==> config.mk <==
export PLATFORM = asap7
export DESIGN_NAME = vga_axil_slave_flat
export DESIGN_NICKNAME = d
export VERILOG_FILES = /design/src/rtl/vga_axil_slave_if.sv /design/src/rtl/vga_axil_slave.sv /design/src/flat_wrapper.sv
export SDC_FILE = /design/constraint.sdc
export NUM_CORES = 1
export LEC_CHECK = 0
export BUFFER_PORTS_ARGS = -buffer_cell BUFx3_ASAP7_75t_R
export CORE_ASPECT_RATIO = 0.8
export CORE_MARGIN = 1
export CORE_UTILIZATION = 45
export CORNER = TC
export CTS_CLUSTER_SIZE = 40
export DETAILED_ROUTE_END_ITERATION = 8
export PLACE_DENSITY = 0.76
export SYNTH_ARGS = -nofsm -noshare
export SYNTH_HDL_FRONTEND = slang
export SYNTH_SLANG_ARGS = --single-unit
==> constraint.sdc <==
# times in ps, capacitances in fF
create_clock -name clk_i -period 190 [get_ports clk_i]
set_input_delay 9.5 -clock clk_i [delete_from_list [all_inputs] [get_ports clk_i]]
set_output_delay 9.5 -clock clk_i [all_outputs]
set_load 3 [all_outputs]
==> src/rtl/vga_axil_slave_if.sv <==
// AXI4-Lite bus bundle between a master and the VGA AXI4-Lite slave front-end.
// Field names follow the AXI channel signals without the s_axi_ prefix.
interface vga_axil_slave_if #(
  parameter int unsigned C_AXI_DATA_WIDTH = 32,
  parameter int unsigned C_AXI_ADDR_WIDTH = 15
);
  localparam int unsigned STRB_W = C_AXI_DATA_WIDTH / 8;

  logic                        awvalid;
  logic                        awready;
  logic [C_AXI_ADDR_WIDTH-1:0] awaddr;
  logic [2:0]                  awprot;

  logic                        wvalid;
  logic                        wready;
  logic [C_AXI_DATA_WIDTH-1:0] wdata;
  logic [STRB_W-1:0]           wstrb;

  logic                        bvalid;
  logic                        bready;
  logic [1:0]                  bresp;

  logic                        arvalid;
  logic                        arready;
  logic [C_AXI_ADDR_WIDTH-1:0] araddr;
  logic [2:0]                  arprot;

  logic                        rvalid;
  logic                        rready;
  logic [C_AXI_DATA_WIDTH-1:0] rdata;
  logic [1:0]                  rresp;

  modport slave (
    input  awvalid, awaddr, awprot,
    output awready,
    input  wvalid, wdata, wstrb,
    output wready,
    output bvalid, bresp,
    input  bready,
    input  arvalid, araddr, arprot,
    output arready,
    output rvalid, rdata, rresp,
    input  rready
  );

  modport master (
    output awvalid, awaddr, awprot,
    input  awready,
    output wvalid, wdata, wstrb,
    input  wready,
    input  bvalid, bresp,
    output bready,
    output arvalid, araddr, arprot,
    input  arready,
    input  rvalid, rdata, rresp,
    output rready
  );
endinterface

==> src/rtl/vga_axil_slave.sv <==
// AXI4-Lite slave front-end for the VGA controller: terminates the AXI channels
// and drives the core's write-pulse / read-request strobe interface.
module vga_axil_slave #(
  parameter int unsigned C_AXI_DATA_WIDTH = 32,
  parameter int unsigned C_AXI_ADDR_WIDTH = 15,
  parameter int unsigned ADDRLSB          = $clog2(C_AXI_DATA_WIDTH) - 3,
  parameter int unsigned RD_LATENCY       = 2
) (
  input  logic                          clk_i,
  input  logic                          rstn_i,
  vga_axil_slave_if.slave               s_axi,
  output logic                          axil_wready_o,
  output logic [C_AXI_ADDR_WIDTH-1:0]   axil_waddr_o,
  output logic [C_AXI_DATA_WIDTH-1:0]   axil_wdata_o,
  output logic [C_AXI_DATA_WIDTH/8-1:0] axil_wstrb_o,
  output logic                          axil_rreq_o,
  output logic [C_AXI_ADDR_WIDTH-1:0]   axil_raddr_o,
  input  logic [C_AXI_DATA_WIDTH-1:0]   axil_rdata_i
);

  localparam int unsigned STRB_W = C_AXI_DATA_WIDTH / 8;
  localparam int unsigned CNT_W  = (RD_LATENCY > 1) ? $clog2(RD_LATENCY) : 1;
  localparam logic [C_AXI_ADDR_WIDTH-1:0] ADDR_MASK =
    ~C_AXI_ADDR_WIDTH'((1 << ADDRLSB) - 1);

  typedef enum logic [1:0] {
    W_COLLECT = 2'd0,
    W_ISSUE   = 2'd1,
    W_RESP    = 2'd2
  } w_state_e;

  typedef enum logic [1:0] {
    R_IDLE = 2'd0,
    R_REQ  = 2'd1,
    R_WAIT = 2'd2,
    R_RESP = 2'd3
  } r_state_e;

  w_state_e w_state_q, w_state_d;
  r_state_e r_state_q, r_state_d;

  logic             aw_full, w_full;
  logic             aw_hs, w_hs, b_hs, ar_hs, r_hs;
  logic             bvalid_q, rvalid_q;
  logic [C_AXI_DATA_WIDTH-1:0] rdata_q;
  logic [CNT_W-1:0] cnt_q, cnt_d;
  logic             unused_prot;

  // Ready signals are held low while reset is asserted.
  assign s_axi.awready = rstn_i & ~aw_full;
  assign s_axi.wready  = rstn_i & ~w_full;
  assign s_axi.arready = rstn_i & (r_state_q == R_IDLE);

  assign s_axi.bvalid = bvalid_q;
  assign s_axi.bresp  = 2'b00;
  assign s_axi.rvalid = rvalid_q;
  assign s_axi.rdata  = rdata_q;
  assign s_axi.rresp  = 2'b00;

  assign aw_hs = s_axi.awvalid & s_axi.awready;
  assign w_hs  = s_axi.wvalid  & s_axi.wready;
  assign b_hs  = bvalid_q      & s_axi.bready;
  assign ar_hs = s_axi.arvalid & s_axi.arready;
  assign r_hs  = rvalid_q      & s_axi.rready;

  assign unused_prot = ^{s_axi.awprot, s_axi.arprot};

  // Write path next-state
  always_comb begin
    w_state_d = w_state_q;
    case (w_state_q)
      W_COLLECT: if (aw_full && w_full) w_state_d = W_ISSUE;
      W_ISSUE:   w_state_d = W_RESP;
      W_RESP:    if (b_hs) w_state_d = W_COLLECT;
      default:   w_state_d = W_COLLECT;
    endcase
  end

  always_ff @(posedge clk_i or negedge rstn_i) begin
    if (!rstn_i) begin
      w_state_q     <= W_COLLECT;
      axil_wready_o <= 1'b0;
      bvalid_q      <= 1'b0;
    end else begin
      w_state_q     <= w_state_d;
      axil_wready_o <= (w_state_d == W_ISSUE);
      bvalid_q      <= (w_state_d == W_RESP);
    end
  end

  // Capture flags and holding registers; released only by the B handshake.
  always_ff @(posedge clk_i or negedge rstn_i) begin
    if (!rstn_i) begin
      aw_full      <= 1'b0;
      w_full       <= 1'b0;
      axil_waddr_o <= '0;
      axil_wdata_o <= '0;
      axil_wstrb_o <= '0;
    end else if (b_hs) begin
      aw_full <= 1'b0;
      w_full  <= 1'b0;
    end else begin
      if (aw_hs) begin
        aw_full      <= 1'b1;
        axil_waddr_o <= s_axi.awaddr & ADDR_MASK;
      end
      if (w_hs) begin
        w_full       <= 1'b1;
        axil_wdata_o <= s_axi.wdata;
        axil_wstrb_o <= STRB_W'(s_axi.wstrb);
      end
    end
  end

  // Read path next-state and latency counter
  always_comb begin
    r_state_d = r_state_q;
    cnt_d     = cnt_q;
    case (r_state_q)
      R_IDLE: if (ar_hs) r_state_d = R_REQ;
      R_REQ: begin
        cnt_d     = CNT_W'(RD_LATENCY - 1);
        r_state_d = R_WAIT;
      end
      R_WAIT: begin
        if (cnt_q == '0) r_state_d = R_RESP;
        else             cnt_d     = cnt_q - CNT_W'(1);
      end
      R_RESP: if (r_hs) r_state_d = R_IDLE;
      default: r_state_d = R_IDLE;
    endcase
  end

  always_ff @(posedge clk_i or negedge rstn_i) begin
    if (!rstn_i) begin
      r_state_q   <= R_IDLE;
      cnt_q       <= '0;
      axil_rreq_o <= 1'b0;
      rvalid_q    <= 1'b0;
    end else begin
      r_state_q   <= r_state_d;
      cnt_q       <= cnt_d;
      axil_rreq_o <= (r_state_d == R_REQ);
      rvalid_q    <= (r_state_d == R_RESP);
    end
  end

  // Read address and returned data holding registers
  always_ff @(posedge clk_i or negedge rstn_i) begin
    if (!rstn_i) begin
      axil_raddr_o <= '0;
      rdata_q      <= '0;
    end else begin
      if (ar_hs) axil_raddr_o <= s_axi.araddr & ADDR_MASK;
      if (r_state_q == R_WAIT && cnt_q == '0) rdata_q <= axil_rdata_i;
    end
  end

endmodule

==> src/flat_wrapper.sv <==
// flat-port wrapper written by rule: the top's interface ports become plain ports
module vga_axil_slave_flat 
#(
  parameter int unsigned C_AXI_DATA_WIDTH = 32,
  parameter int unsigned C_AXI_ADDR_WIDTH = 15,
  parameter int unsigned ADDRLSB          = $clog2(C_AXI_DATA_WIDTH) - 3,
  parameter int unsigned RD_LATENCY       = 2
)
  (clk_i, rstn_i, axil_wready_o, axil_waddr_o, axil_wdata_o, axil_wstrb_o, axil_rreq_o, axil_raddr_o, axil_rdata_i, s_axi_awvalid, s_axi_awaddr, s_axi_awprot, s_axi_awready, s_axi_wvalid, s_axi_wdata, s_axi_wstrb, s_axi_wready, s_axi_bvalid, s_axi_bresp, s_axi_bready, s_axi_arvalid, s_axi_araddr, s_axi_arprot, s_axi_arready, s_axi_rvalid, s_axi_rdata, s_axi_rresp, s_axi_rready);
  vga_axil_slave_if #(.C_AXI_DATA_WIDTH(C_AXI_DATA_WIDTH), .C_AXI_ADDR_WIDTH(C_AXI_ADDR_WIDTH)) s_axi_i ();
  input  logic clk_i;
  input  logic rstn_i;
  output logic axil_wready_o;
  output logic [C_AXI_ADDR_WIDTH-1:0] axil_waddr_o;
  output logic [C_AXI_DATA_WIDTH-1:0] axil_wdata_o;
  output logic [C_AXI_DATA_WIDTH/8-1:0] axil_wstrb_o;
  output logic axil_rreq_o;
  output logic [C_AXI_ADDR_WIDTH-1:0] axil_raddr_o;
  input  logic [C_AXI_DATA_WIDTH-1:0] axil_rdata_i;
  input wire logic [$bits(s_axi_i.awvalid)-1:0] s_axi_awvalid;
  input wire logic [$bits(s_axi_i.awaddr)-1:0] s_axi_awaddr;
  input wire logic [$bits(s_axi_i.awprot)-1:0] s_axi_awprot;
  output wire logic [$bits(s_axi_i.awready)-1:0] s_axi_awready;
  input wire logic [$bits(s_axi_i.wvalid)-1:0] s_axi_wvalid;
  input wire logic [$bits(s_axi_i.wdata)-1:0] s_axi_wdata;
  input wire logic [$bits(s_axi_i.wstrb)-1:0] s_axi_wstrb;
  output wire logic [$bits(s_axi_i.wready)-1:0] s_axi_wready;
  output wire logic [$bits(s_axi_i.bvalid)-1:0] s_axi_bvalid;
  output wire logic [$bits(s_axi_i.bresp)-1:0] s_axi_bresp;
  input wire logic [$bits(s_axi_i.bready)-1:0] s_axi_bready;
  input wire logic [$bits(s_axi_i.arvalid)-1:0] s_axi_arvalid;
  input wire logic [$bits(s_axi_i.araddr)-1:0] s_axi_araddr;
  input wire logic [$bits(s_axi_i.arprot)-1:0] s_axi_arprot;
  output wire logic [$bits(s_axi_i.arready)-1:0] s_axi_arready;
  output wire logic [$bits(s_axi_i.rvalid)-1:0] s_axi_rvalid;
  output wire logic [$bits(s_axi_i.rdata)-1:0] s_axi_rdata;
  output wire logic [$bits(s_axi_i.rresp)-1:0] s_axi_rresp;
  input wire logic [$bits(s_axi_i.rready)-1:0] s_axi_rready;
  assign s_axi_i.awvalid = s_axi_awvalid;
  assign s_axi_i.awaddr = s_axi_awaddr;
  assign s_axi_i.awprot = s_axi_awprot;
  assign s_axi_awready = s_axi_i.awready;
  assign s_axi_i.wvalid = s_axi_wvalid;
  assign s_axi_i.wdata = s_axi_wdata;
  assign s_axi_i.wstrb = s_axi_wstrb;
  assign s_axi_wready = s_axi_i.wready;
  assign s_axi_bvalid = s_axi_i.bvalid;
  assign s_axi_bresp = s_axi_i.bresp;
  assign s_axi_i.bready = s_axi_bready;
  assign s_axi_i.arvalid = s_axi_arvalid;
  assign s_axi_i.araddr = s_axi_araddr;
  assign s_axi_i.arprot = s_axi_arprot;
  assign s_axi_arready = s_axi_i.arready;
  assign s_axi_rvalid = s_axi_i.rvalid;
  assign s_axi_rdata = s_axi_i.rdata;
  assign s_axi_rresp = s_axi_i.rresp;
  assign s_axi_i.rready = s_axi_rready;
  vga_axil_slave #(.C_AXI_DATA_WIDTH(C_AXI_DATA_WIDTH), .C_AXI_ADDR_WIDTH(C_AXI_ADDR_WIDTH), .ADDRLSB(ADDRLSB), .RD_LATENCY(RD_LATENCY)) u_core (.clk_i(clk_i), .rstn_i(rstn_i), .s_axi(s_axi_i), .axil_wready_o(axil_wready_o), .axil_waddr_o(axil_waddr_o), .axil_wdata_o(axil_wdata_o), .axil_wstrb_o(axil_wstrb_o), .axil_rreq_o(axil_rreq_o), .axil_raddr_o(axil_raddr_o), .axil_rdata_i(axil_rdata_i));
endmodule
# Word level (Yosys, flattened, before mapping)
# Cells that the tools add are included.
# totals
wordCells	58
regBits	105
# op_classes
n_bitwise	12
eq_ne	9
n_mux	13
reduce_logical	9
addsub	1
# ops
cell	n
$eq A2 B2 Y1 const B	5
$mux W2	5
$and A1 B1 Y1	8
$eq A2 B1 Y1 const B	4
$pmux W2 S4	1
$pmux W2 S3	1
$reduce_bool A2 Y1	3
$mux W1	5
$logic_not A2 Y1	2
$not A1 Y1	4
$reduce_and A2 Y1	2
$logic_and A1 B1 Y1	2
$pmux W1 S2	1
$sub A1 B1 Y1 const B	1

# Depth between registers and ports, before layout
# Gate-level depths: netlist of the first run.
# logic_depth
depth_word	6
mapped_depth	5

# Worst setup path before layout of the first run
# OpenSTA, ideal clock, no wires.
# synth_path
kind	reg-to-reg
startpoint	register u_core.r_state_q[1]
endpoint	register u_core.rdata_q[31], in the netlist u_core.s_axi.rdata[31]
setup_time_ps	19.2
arrival_ps	192.3
required_time_ps	170.8
synth_period_minus_slack_ps	211.6
path_stages_with_launch	5
slack_ps	-21.6
cell_sequence	DFFASRHQNx1 > INVx1 > BUFx2 > AND4x1 > AO21x1
# synth_via
elab_chain_len	2
# synth_lines
item	line_no	source
start, declared	vga_axil_slave.sv:40	r_state_e r_state_q, r_state_d;
start signal, assigned	vga_axil_slave.sv:141	r_state_q <= r_state_d;
$eq A2 B2 Y1	vga_axil_slave.sv:155	if (r_state_q == R_WAIT && cnt_q == '0) rdata_q <= axil_rdata_i;
$logic_and A1 B1 Y1	vga_axil_slave.sv:155	
end signal, assigned	vga_axil_slave.sv:155	
end, declared	vga_axil_slave.sv:45	logic [C_AXI_DATA_WIDTH-1:0] rdata_q;
# No other way between the ends.
# A chain may end at the register's enable or synchronous reset.

# Final worst setup path of the first run
# layout_path
startpoint	register u_core.r_state_q[0]
endpoint	output s_axi_arready
# layout_via
elab_chain_len	2
# layout_lines
item	line_no	source
$logic_not A2 Y1	vga_axil_slave.sv:52	assign s_axi.arready = rstn_i & (r_state_q == R_IDLE);
$and A1 B1 Y1	vga_axil_slave.sv:52	
end, declared	flat_wrapper.sv:34	output wire logic [$bits(s_axi_i.arready)-1:0] s_axi_arready;
# No other way between the ends.

==> results of run 1 <==
-- state kept, by name, summed over array words and instances (netlist names) --
register,cells
u_core.axil_waddr_o,13
u_core.s_axi.rvalid,1
u_core.axil_wstrb_o,4
u_core.s_axi.rdata,32
u_core.r_state_q,2
u_core.axil_raddr_o,13
u_core.axil_rreq_o,1
u_core.aw_full,1
u_core.cnt_q,1
u_core.s_axi.bvalid,1
u_core.w_state_q,1
u_core.axil_wdata_o,32
u_core.w_full,1
-- synth_stat cells, types with 2 or more instances --
library cell  instances
OA211x2              49
AND3x1                5
INVx2                 2
OA21x2                3
DFFASRHQNx1         103
OR3x1                 2
BUFx6f                4
BUFx3                 4
AND2x2                2
NOR2x1               13
AOI21x1               3
AO21x2               29
AO21x1               65
AND4x1               34
BUFx2                36
INVx1               106
OAI21x1               2
-- metal layers --
layer	GRT usage (%)	routed length, um
M6	0	0
M3	25.84	1023
M4	4.758	283
M7	0	0
M2	24.38	612
M5	4.620	126
-- logic make-up (layout without fill, tap and decap cells) --
| family | after synthesis | in the layout |
|---|---|---|
| AO/OA/AOI/OAI | 152 | 152 |
| buffers and inverters | 152 | 567 |
| flip-flops | 103 | 103 |
| AND/OR/NAND/NOR | 58 | 58 |
| other | 2 | 111 |
| adder cells (fa/ha/maj) | 1 | 1 |
-- through the flow --
step	instances	util (%)	TNS (ps)	total power [mW]
after floorplan	577	-	-642.4	2.424
after global placement	842	62.79	-84.54	3.068
after detailed placement	842	62.79	-245.6	3.088
after CTS	1059	75.83	-2648	3.776
after global routing	1072	76.79	-3087	3.984
final	1072	76.79	-2461	3.862
-- worst min path at each step --
stage                           from                                   to  slack (ps)  cells past startpoint
finish                        rstn_i           u_core.aw_full$_DFFE_PN0P_           7                      5
global route         s_axi_wdata[24]  u_core.axil_wdata_o[24]$_DFFE_PN0P_           1                      4
CTS                 axil_rdata_i[24]   u_core.s_axi.rdata[24]$_DFFE_PN0P_           2                      5
global placement              rstn_i           u_core.aw_full$_DFFE_PN0P_           6                      1
floorplan                     rstn_i           u_core.aw_full$_DFFE_PN0P_         -12                      0
detailed placement            rstn_i           u_core.aw_full$_DFFE_PN0P_           5                      1
-- cell type report --
cell class / instances / area (um^2) / area share, %
inverters: 108 / 4.884 / 4.277
flip-flops and latches: 103 / 39.05 / 34.19
tie cells: 111 / 4.855 / 4.251
multi-input cells: 211 / 21.83 / 19.11
clock buffers: 14 / 1.779 / 1.558
repair buffers: 444 / 39.40 / 34.50
clock inverters: 1 / 0.08748 / 0.07660
well taps: 80 / 2.333 / 2.043
-- power by group --
| part | internal (mW) | leakage, nW | total, mW | switching [mW] |
|---|---|---|---|---|
| Sequential | 1.07 | 17.7 | 1.19 | 0.120 |
| Combinational | 1.19 | 74.4 | 2.29 | 1.10 |
| Clock | 0.177 | 2.40 | 0.378 | 0.202 |
| Total | 2.44 | 94.5 | 3.86 | 1.42 |
-- worst max-delay path, delay by kind of cell (launching register included) --
family                 cells  cell delay [ps]
flip-flops                 1               64
buffers and inverters      3               62
AND/OR/NAND/NOR            1               27
-- repair_timing --
action	in CTS	in global routing
cloned	16	2
setup endpoints to repair	103	113
hold buffers	168	0
resized for setup	65	12
setup buffers	18	13
pin swaps	54	2
endpoints found under the hold margin	203	0
==> results.py, run 1 <==
metrics = {
    "logic_synthesis": {
        "synth.area.top_cells": "DFFASRHQNx1 (57%), OA211x2 (8.3%), AO21x1 (8.3%)",
        "synth_area_um2": 68.53,
        "synth-simple-area-share_pct": 8.149,
        "synthCells": 468,
        "synth_seq_cells": 103,
        "synth_comb_area_leader": "compound AO/OA/AOI/OAI gates",
        "synth-xor-area-share_pct": 0,
        "synthAdderAreaFrac_pct": 0.1915,
        "ys.flop_type": "DFFASRHQNx1",
        "syn_avg_cell_area_um2": 0.1464,
        "ys_seq_area_share_pct": 56.98,
        "yosys.area.top_type_share_pct": 56.98,
        "yosys.area.top_type": "DFFASRHQNx1",
        "yosys_warnings": 1,
        "synth.distinct_cells": 23,
        "synth-compound-area-share_pct": 22.43,
        "async_flop_share_pct": 100.0,
    },
    "placement": {
        "place_ws_ps": -8.888,
        "gp_congestion": 0.5711,
        "post_dp_cell_area_um2": 93.38,
        "dpl.hpwl_um": 1245,
        "io_buffers": 201,
    },
    "status": {
        "status": "finished, violations left",
        "violations": "setup timing",
    },
    "sta": {
        "period_share_pct": 120.1,
        "rsz0062_at_grt": "yes",
        "fin_crit_ps": 228.2,
        "holdWs_ps": 6.729,
        "skew_ps": 4.244,
        "final-setup-viol-count": 101,
        "worstMarginPinSlew_ps": 98.54,
        "slew_headroom_pct": 69.21,
        "setup_ws_ps": -38.21,
        "hold_viol": 0,
        "fmax_mhz": 4382,
        "finalMaxSlewViolations": 0,
    },
    "cells_and_area": {
        "layout_commonest_cell": "BUFx3",
        "mostFrequentLayoutCells": "BUFx3 (235), BUFx2 (169), INVx1 (103), DFFASRHQNx1 (103), TIEHIx1 (103)",
        "fillers": 644,
        "syn_to_final_growth_pct": 66.66,
        "fin_nets": 1099,
        "stdcell_area_um2": 114.2,
        "insertedDiodeCount": 0,
        "drive_gt1_share_pct": 56.45,
    },
    "grt": {
        "grt_overflow_total": 0,
        "grt_pass1_wl_um": 3199,
        "grtUsageTotal_pct": 12.15,
        "grt_max_degree": 74,
        "grt_pass1_vias": 6645,
    },
    "setup_path": {
        "cpMaxStageDelayCell": "DFFASRHQNx1",
        "cp-end-kind": "primary output",
        "critPathCapture": "s_axi_arready",
        "cpMostUsedCell": "BUFx3",
        "required_ps": 181,
        "crit_arrival_ps": 219,
        "critical_path_peak_fanout": 2,
        "reg2reg_from": "u_core.r_state_q[1]$_DFF_PN0_",
        "crit_path_start_kind": "register",
        "cp_cell_sequence": "BUFx3 > BUFx6f > AND3x1 > BUFx3",
        "r2r_cells": 5,
        "crit_type": "reg2out",
        "crit_path_max_incr_delay_ps": 64,
        "crit_start": "u_core.r_state_q[0]$_DFF_PN0_",
        "r2r_end": "u_core.s_axi.rdata[1]$_DFFE_PN0P_",
        "r2r_slack_ps": -33,
    },
    "power_and_ir_drop": {
        "peakVddDrop_mv": 13.64,
        "leakagePower_nw": 94.48,
        "power.density_nw_per_um2": 33810,
    },
    "drt": {
        "vias": 6681,
        "vias_per_cell": 6.232,
        "drtPass1Iterations": 4,
        "routed_wl_um": 2046,
        "ant_nets": 0,
        "drc": 0,
        "wire_per_inst_um": 1.909,
        "drt_iter0_drc": 158,
    },
    "worst_hold_path": {
        "hold_path.class": "in2async",
    },
    "floorplanning": {
        "core-area_um2": 148.7,
        "initial_core_util_pct": 46.08,
        "die_h_um": 13.04,
        "die_area_um2": 205.9,
        "dieWidth_um": 15.80,
        "row_count": 40,
        "io_pins": 220,
    },
    "cts": {
        "numCtsBuffers": 9,
        "cts_tree": "done",
        "htree_levels": 3,
        "path_clk_slew_ps": 28,
        "clockBufferDepth": 2,
        "cts.sinks": 103,
        "insertion_delay_ps": 66,
        "cts-root-buf": "BUFx4",
    },
    "flow_run": {
        "drv_cap": 0,
    },
}
Power figures use the tool's default switching activity.
==> run 2, diff against run 1 <==
- CORE_UTILIZATION: 45 -> 46
- CTS_BUF_LIST: unset -> BUFx8_ASAP7_75t_R
- PLACE_DENSITY: 0.76 -> 0.78
==> results.py, run 2 (same netlist as run 1, synthesis figures left out) <==
metrics = {
    "cts": {
        "numCtsBuffers": 9,
        "cts.sinks": 103,
        "cts-root-buf": "BUFx8",
        "clockBufferDepth": 2,
        "htree_levels": 3,
        "cts_tree": "done",
        "path_clk_slew_ps": 22,
        "insertion_delay_ps": 55,
    },
    "worst_hold_path": {
        "min_path_cells": 4,
        "hold_path.class": "in2reg",
    },
    "grt": {
        "grt_overflow_total": 0,
        "grt_pass1_wl_um": 2876,
        "grtUsageTotal_pct": 11.06,
        "grt_pass1_vias": 5987,
        "grt_max_degree": 70,
    },
    "setup_path": {
        "cpMaxStageDelayCell": "DFFASRHQNx1",
        "crit_path_max_incr_delay_ps": 63,
        "crit_arrival_ps": 257,
        "crit_type": "reg2reg",
        "crit_path_start_kind": "register",
        "critical_path_peak_fanout": 10,
        "cpMostUsedCell": "BUFx6f",
        "r2r_cells": 5,
        "required_ps": 227,
        "cp-end-kind": "register",
        "r2r_slack_ps": -30,
        "cp_cell_sequence": "BUFx3 > BUFx6f > OR3x2 > BUFx6f > AOI21x1",
    },
    "sta": {
        "rsz0062_at_grt": "yes",
        "hold_viol": 0,
        "worstMarginPinSlew_ps": 209.2,
        "period_share_pct": 115.7,
        "skew_ps": 3.844,
        "slew_headroom_pct": 34.61,
        "final-setup-viol-count": 97,
        "fin_crit_ps": 219.8,
        "fmax_mhz": 4549,
        "finalMaxSlewViolations": 0,
        "setup_ws_ps": -29.85,
        "setup_tns_ps": -1354,
    },
    "drt": {
        "drtPass1Iterations": 4,
        "drc": 0,
        "drt_iter0_drc": 122,
        "routed_wl_um": 1884,
        "vias_per_cell": 6.411,
        "wire_per_inst_um": 1.960,
        "vias": 6161,
        "ant_nets": 0,
    },
    "cells_and_area": {
        "instances_no_fill": 961,
        "drive_gt1_share_pct": 50.62,
        "mostFrequentLayoutCells": "BUFx3 (217), INVx1 (105), DFFASRHQNx1 (103), TIEHIx1 (103), BUFx2 (70)",
        "layout_commonest_cell": "BUFx3",
        "ff_latch_area_um2": 39.05,
        "syn_to_final_growth_pct": 55.30,
        "insertedDiodeCount": 0,
        "multi_input_area_um2": 21.65,
        "fillers": 695,
        "fin_nets": 987,
    },
    "floorplanning": {
        "die_area_um2": 202.1,
        "core-area_um2": 147.0,
        "die_h_um": 12.92,
        "dieWidth_um": 15.65,
        "initial_core_util_pct": 46.63,
        "io_pins": 220,
        "row_count": 40,
    },
    "power_and_ir_drop": {
        "peakVddDrop_mv": 13.40,
        "power.density_nw_per_um2": 35490,
        "leakagePower_nw": 88.09,
        "p_total_mw": 3.777,
    },
    "flow_run": {
        "drv_cap": 0,
    },
    "placement": {
        "io_buffers": 201,
        "dp.cells": 844,
        "dpl.hpwl_um": 1265,
        "gp_congestion": 0.5672,
    },
    "status": {
        "status": "finished, violations left",
        "violations": "setup timing",
    },
}
-- run 2: report_power, final --
| group | internal [mW] | switching [mW] |
|---|---|---|
| combinational | 1.11 | 1.05 |
| sequential | 1.07 | 0.135 |
| clock | 0.192 | 0.220 |
| total | 2.38 | 1.40 |
-- run 2: metal layers --
layer / GRT usage, % / routed length [um] / vias up
M7: 0 / 0 / -
M6: 0 / 0 / 0
M5: 4.514 / 127 / 0
M4: 4.398 / 246 / 146
M3: 22.12 / 901 / 558
M2: 23.57 / 609 / 3218
M1: - / - / 2239
-- run 2: timing repair --
item | in CTS | in global routing
hold endpoints to repair | 52 | 1
endpoints found under the setup margin | 98 | 99
setup buffers | 10 | 5
gates resized for setup | 41 | 33
hold buffers | 69 | 1
pin swaps | 26 | 25
gates cloned | 12 | 5
-- run 2: final timing paths --
kind,startpoint,to
setup / recovery,u_core.r_state_q[1]$_DFF_PN0_,u_core.s_axi.rdata[1]$_DFFE_PN0P_
hold / removal,axil_rdata_i[27],u_core.s_axi.rdata[27]$_DFFE_PN0P_
setup reg to reg,u_core.r_state_q[1]$_DFF_PN0_,u_core.s_axi.rdata[1]$_DFFE_PN0P_
hold reg to reg,u_core.s_axi.rdata[1]$_DFFE_PN0P_,u_core.s_axi.rdata[1]$_DFFE_PN0P_
max in group asynchronous,rstn_i,u_core.axil_waddr_o[5]$_DFFE_PN0P_
min in group asynchronous,rstn_i,u_core.w_state_q[0]$_DFF_PN0_
-- run 2: cell type report --
type                       count  share of cell area (%)
timing repair buffer         332                   29.54
tie                          111                   4.562
sequential                   103                   36.69
tap                           80                   2.192
clock buffer                  10                   1.644
multi-input combinational    211                   20.35
inverter                     108                   4.603
clock inverter                 6                  0.4247
-- run 2: critical path: cells and delay by family (launching register included) --
family                 cells  cell delay [ps]
AOI/OAI and AO/OA          1               13
buffers and inverters      3               75
and+or+nand+nor            1               48
DFF                        1               63
-- run 2: metrics by stage --
step	instance area (um^2)	util (%)	hold slack (ps)	worst slack (ps)
floorplan	74.26	-	-11.66	-13.05
global placement	93.68	63.74	22.63	-8.529
detailed placement	93.68	63.74	22.52	-14.59
CTS	104.4	71.04	0.2252	-25.87
global route	106.4	72.41	0.02207	-34.18
finish	106.4	72.41	0.9230	-29.85
==> run 3, diff against run 2 <==
- REMOVE_ABC_BUFFERS: unset -> 1
==> results.py, run 3 (same netlist as run 1, synthesis figures left out) <==
metrics = {
    "flow_run": {
        "drv_cap": 0,
    },
    "cts": {
        "cts.sinks": 103,
        "path_clk_slew_ps": 20,
        "clockBufferDepth": 2,
        "htree_levels": 3,
        "cts_tree": "done",
        "cts-root-buf": "BUFx8",
        "numCtsBuffers": 9,
        "insertion_delay_ps": 56,
    },
    "drt": {
        "drc": 0,
        "wire_per_inst_um": 2.002,
        "vias": 6183,
        "drtPass1Iterations": 4,
        "ant_nets": 0,
        "vias_per_cell": 6.368,
        "routed_wl_um": 1944,
        "drt_iter0_drc": 183,
    },
    "cells_and_area": {
        "fin_nets": 997,
        "instances_no_fill": 971,
        "insertedDiodeCount": 0,
        "mostFrequentLayoutCells": "BUFx3 (221), INVx1 (105), DFFASRHQNx1 (103), TIEHIx1 (103), BUFx2 (82)",
        "ff_latch_area_um2": 39.05,
        "drive_gt1_share_pct": 51.40,
        "fillers": 663,
        "layout_commonest_cell": "BUFx3",
        "syn_to_final_growth_pct": 56.23,
        "stdcell_area_um2": 107.1,
        "multi_input_area_um2": 21.88,
        "post-route-util_pct": 72.85,
    },
    "sta": {
        "final-setup-viol-count": 93,
        "finalMaxSlewViolations": 0,
        "skew_ps": 3.746,
        "hold_viol": 0,
        "setup_ws_ps": -30.17,
        "rsz0062_at_grt": "yes",
        "period_share_pct": 115.9,
        "slew_headroom_pct": 46.93,
        "worstMarginPinSlew_ps": 169.8,
        "fin_crit_ps": 220.2,
        "fmax_mhz": 4542,
        "setup_tns_ps": -1449,
    },
    "status": {
        "status": "finished, violations left",
        "violations": "setup timing",
    },
    "grt": {
        "grtUsageTotal_pct": 11.43,
        "grt_pass1_wl_um": 2964,
        "grt_overflow_total": 0,
        "grt_pass1_vias": 6082,
        "grt_max_degree": 53,
    },
    "power_and_ir_drop": {
        "combinationalPowerShare_pct": 56.9,
        "p_seq_share_pct": 31.9,
        "leakagePower_nw": 86.87,
        "switching_share_pct": 37.34,
        "p_int_mw": 2.381,
        "peakVddDrop_mv": 13.14,
        "power.density_nw_per_um2": 35500,
        "p_total_mw": 3.801,
        "switchingPower_mw": 1.419,
        "clkPwrFrac_pct": 11.2,
    },
    "setup_path": {
        "cp-end-kind": "register",
        "required_ps": 240,
        "critical_path_peak_fanout": 7,
        "crit_arrival_ps": 270,
        "crit_path_start_kind": "register",
        "reg2reg_from": "u_core.r_state_q[0]$_DFF_PN0_",
        "crit_type": "reg2reg",
        "r2r_slack_ps": -30,
        "r2r_end": "u_core.s_axi.rdata[2]$_DFFE_PN0P_",
        "r2r_cells": 5,
    },
    "floorplanning": {
        "die_area_um2": 202.1,
        "initial_core_util_pct": 46.63,
        "io_pins": 220,
        "dieWidth_um": 15.65,
        "core-area_um2": 147.0,
        "row_count": 40,
        "die_h_um": 12.92,
    },
    "placement": {
        "io_buffers": 201,
        "post_dp_cell_area_um2": 92.92,
        "dpl.hpwl_um": 1206,
        "gp_congestion": 0.5892,
        "dp.cells": 842,
    },
    "worst_hold_path": {
        "min_to": "u_core.s_axi.rdata[20]$_DFFE_PN0P_",
        "hold_path.class": "in2reg",
        "min_path_cells": 4,
        "min_from": "axil_rdata_i[20]",
    },
}
-- run 3: worst max-delay path by stage --
stage | cells after the start | from | end
floorplan | 2 | u_core.s_axi.bvalid$_DFF_PN0_ | u_core.axil_wdata_o[0]$_DFFE_PN0P_
global placement | 4 | u_core.w_full$_DFFE_PN0P_ | u_core.axil_wdata_o[3]$_DFFE_PN0P_
detailed placement | 4 | u_core.r_state_q[1]$_DFF_PN0_ | u_core.s_axi.rdata[2]$_DFFE_PN0P_
CTS | 3 | u_core.r_state_q[0]$_DFF_PN0_ | s_axi_arready
global route | 5 | u_core.r_state_q[0]$_DFF_PN0_ | u_core.s_axi.rdata[1]$_DFFE_PN0P_
finish | 5 | u_core.r_state_q[0]$_DFF_PN0_ | u_core.s_axi.rdata[2]$_DFFE_PN0P_
-- run 3: critical path, stage by stage, from the launching register on --
cell and delay, ps:
DFFASRHQNx1 70, BUFx3 28, INVx2 9, OR3x2 50, BUFx4f 32, AO21x1 22
-- run 3: layout make-up --
cell class	instances	area share, %
well taps	80	2.179
repair buffers	342	29.58
clock buffers	10	1.634
clock inverters	6	0.6809
inverters	108	4.480
multi-input cells	211	20.44
flip-flops and latches	103	36.47
tie cells	111	4.535
-- run 3: repair_timing --
action | 4_1_cts | 5_1_grt
setup buffers | 11 | 3
hold endpoints to repair | 101 | 5
gates resized for setup | 45 | 34
gates cloned | 14 | 7
pin swaps | 38 | 15
hold buffers | 77 | 5
setup endpoints to repair | 96 | 101
-- run 3: power groups by stage --
stage | Combinational (mW) | Clock (mW) | Sequential [mW]
after global placement | 1.82 | 0 | 1.22
final | 2.16 | 0.425 | 1.21
after global routing | 2.25 | 0.448 | 1.23
after detailed placement | 1.84 | 0 | 1.22
after CTS | 2.05 | 0.428 | 1.20
after floorplan | 1.03 | 0 | 1.28
-- run 3: metal layers --
layer	up-vias	global-route usage (%)	share of wire (%)	routed length [um]
M7	-	0	0	0
M6	0	0	0	0
M5	0	3.707	5.3	103
M4	126	5.176	15	295
M3	532	23.01	47	923
M2	3266	24.45	32	622
M1	2259	-	-	-
-- run 3: through the flow --
| stage | worst slack (ps) | hold WS [ps] |
|---|---|---|
| final | -30.17 | 1.068 |
| after global placement | -4.962 | 32.86 |
| after global routing | -34.65 | -0.1717 |
| after detailed placement | -7.445 | 32.96 |
| after CTS | -25.37 | 0.09887 |
| after floorplan | -193.5 | -11.66 |
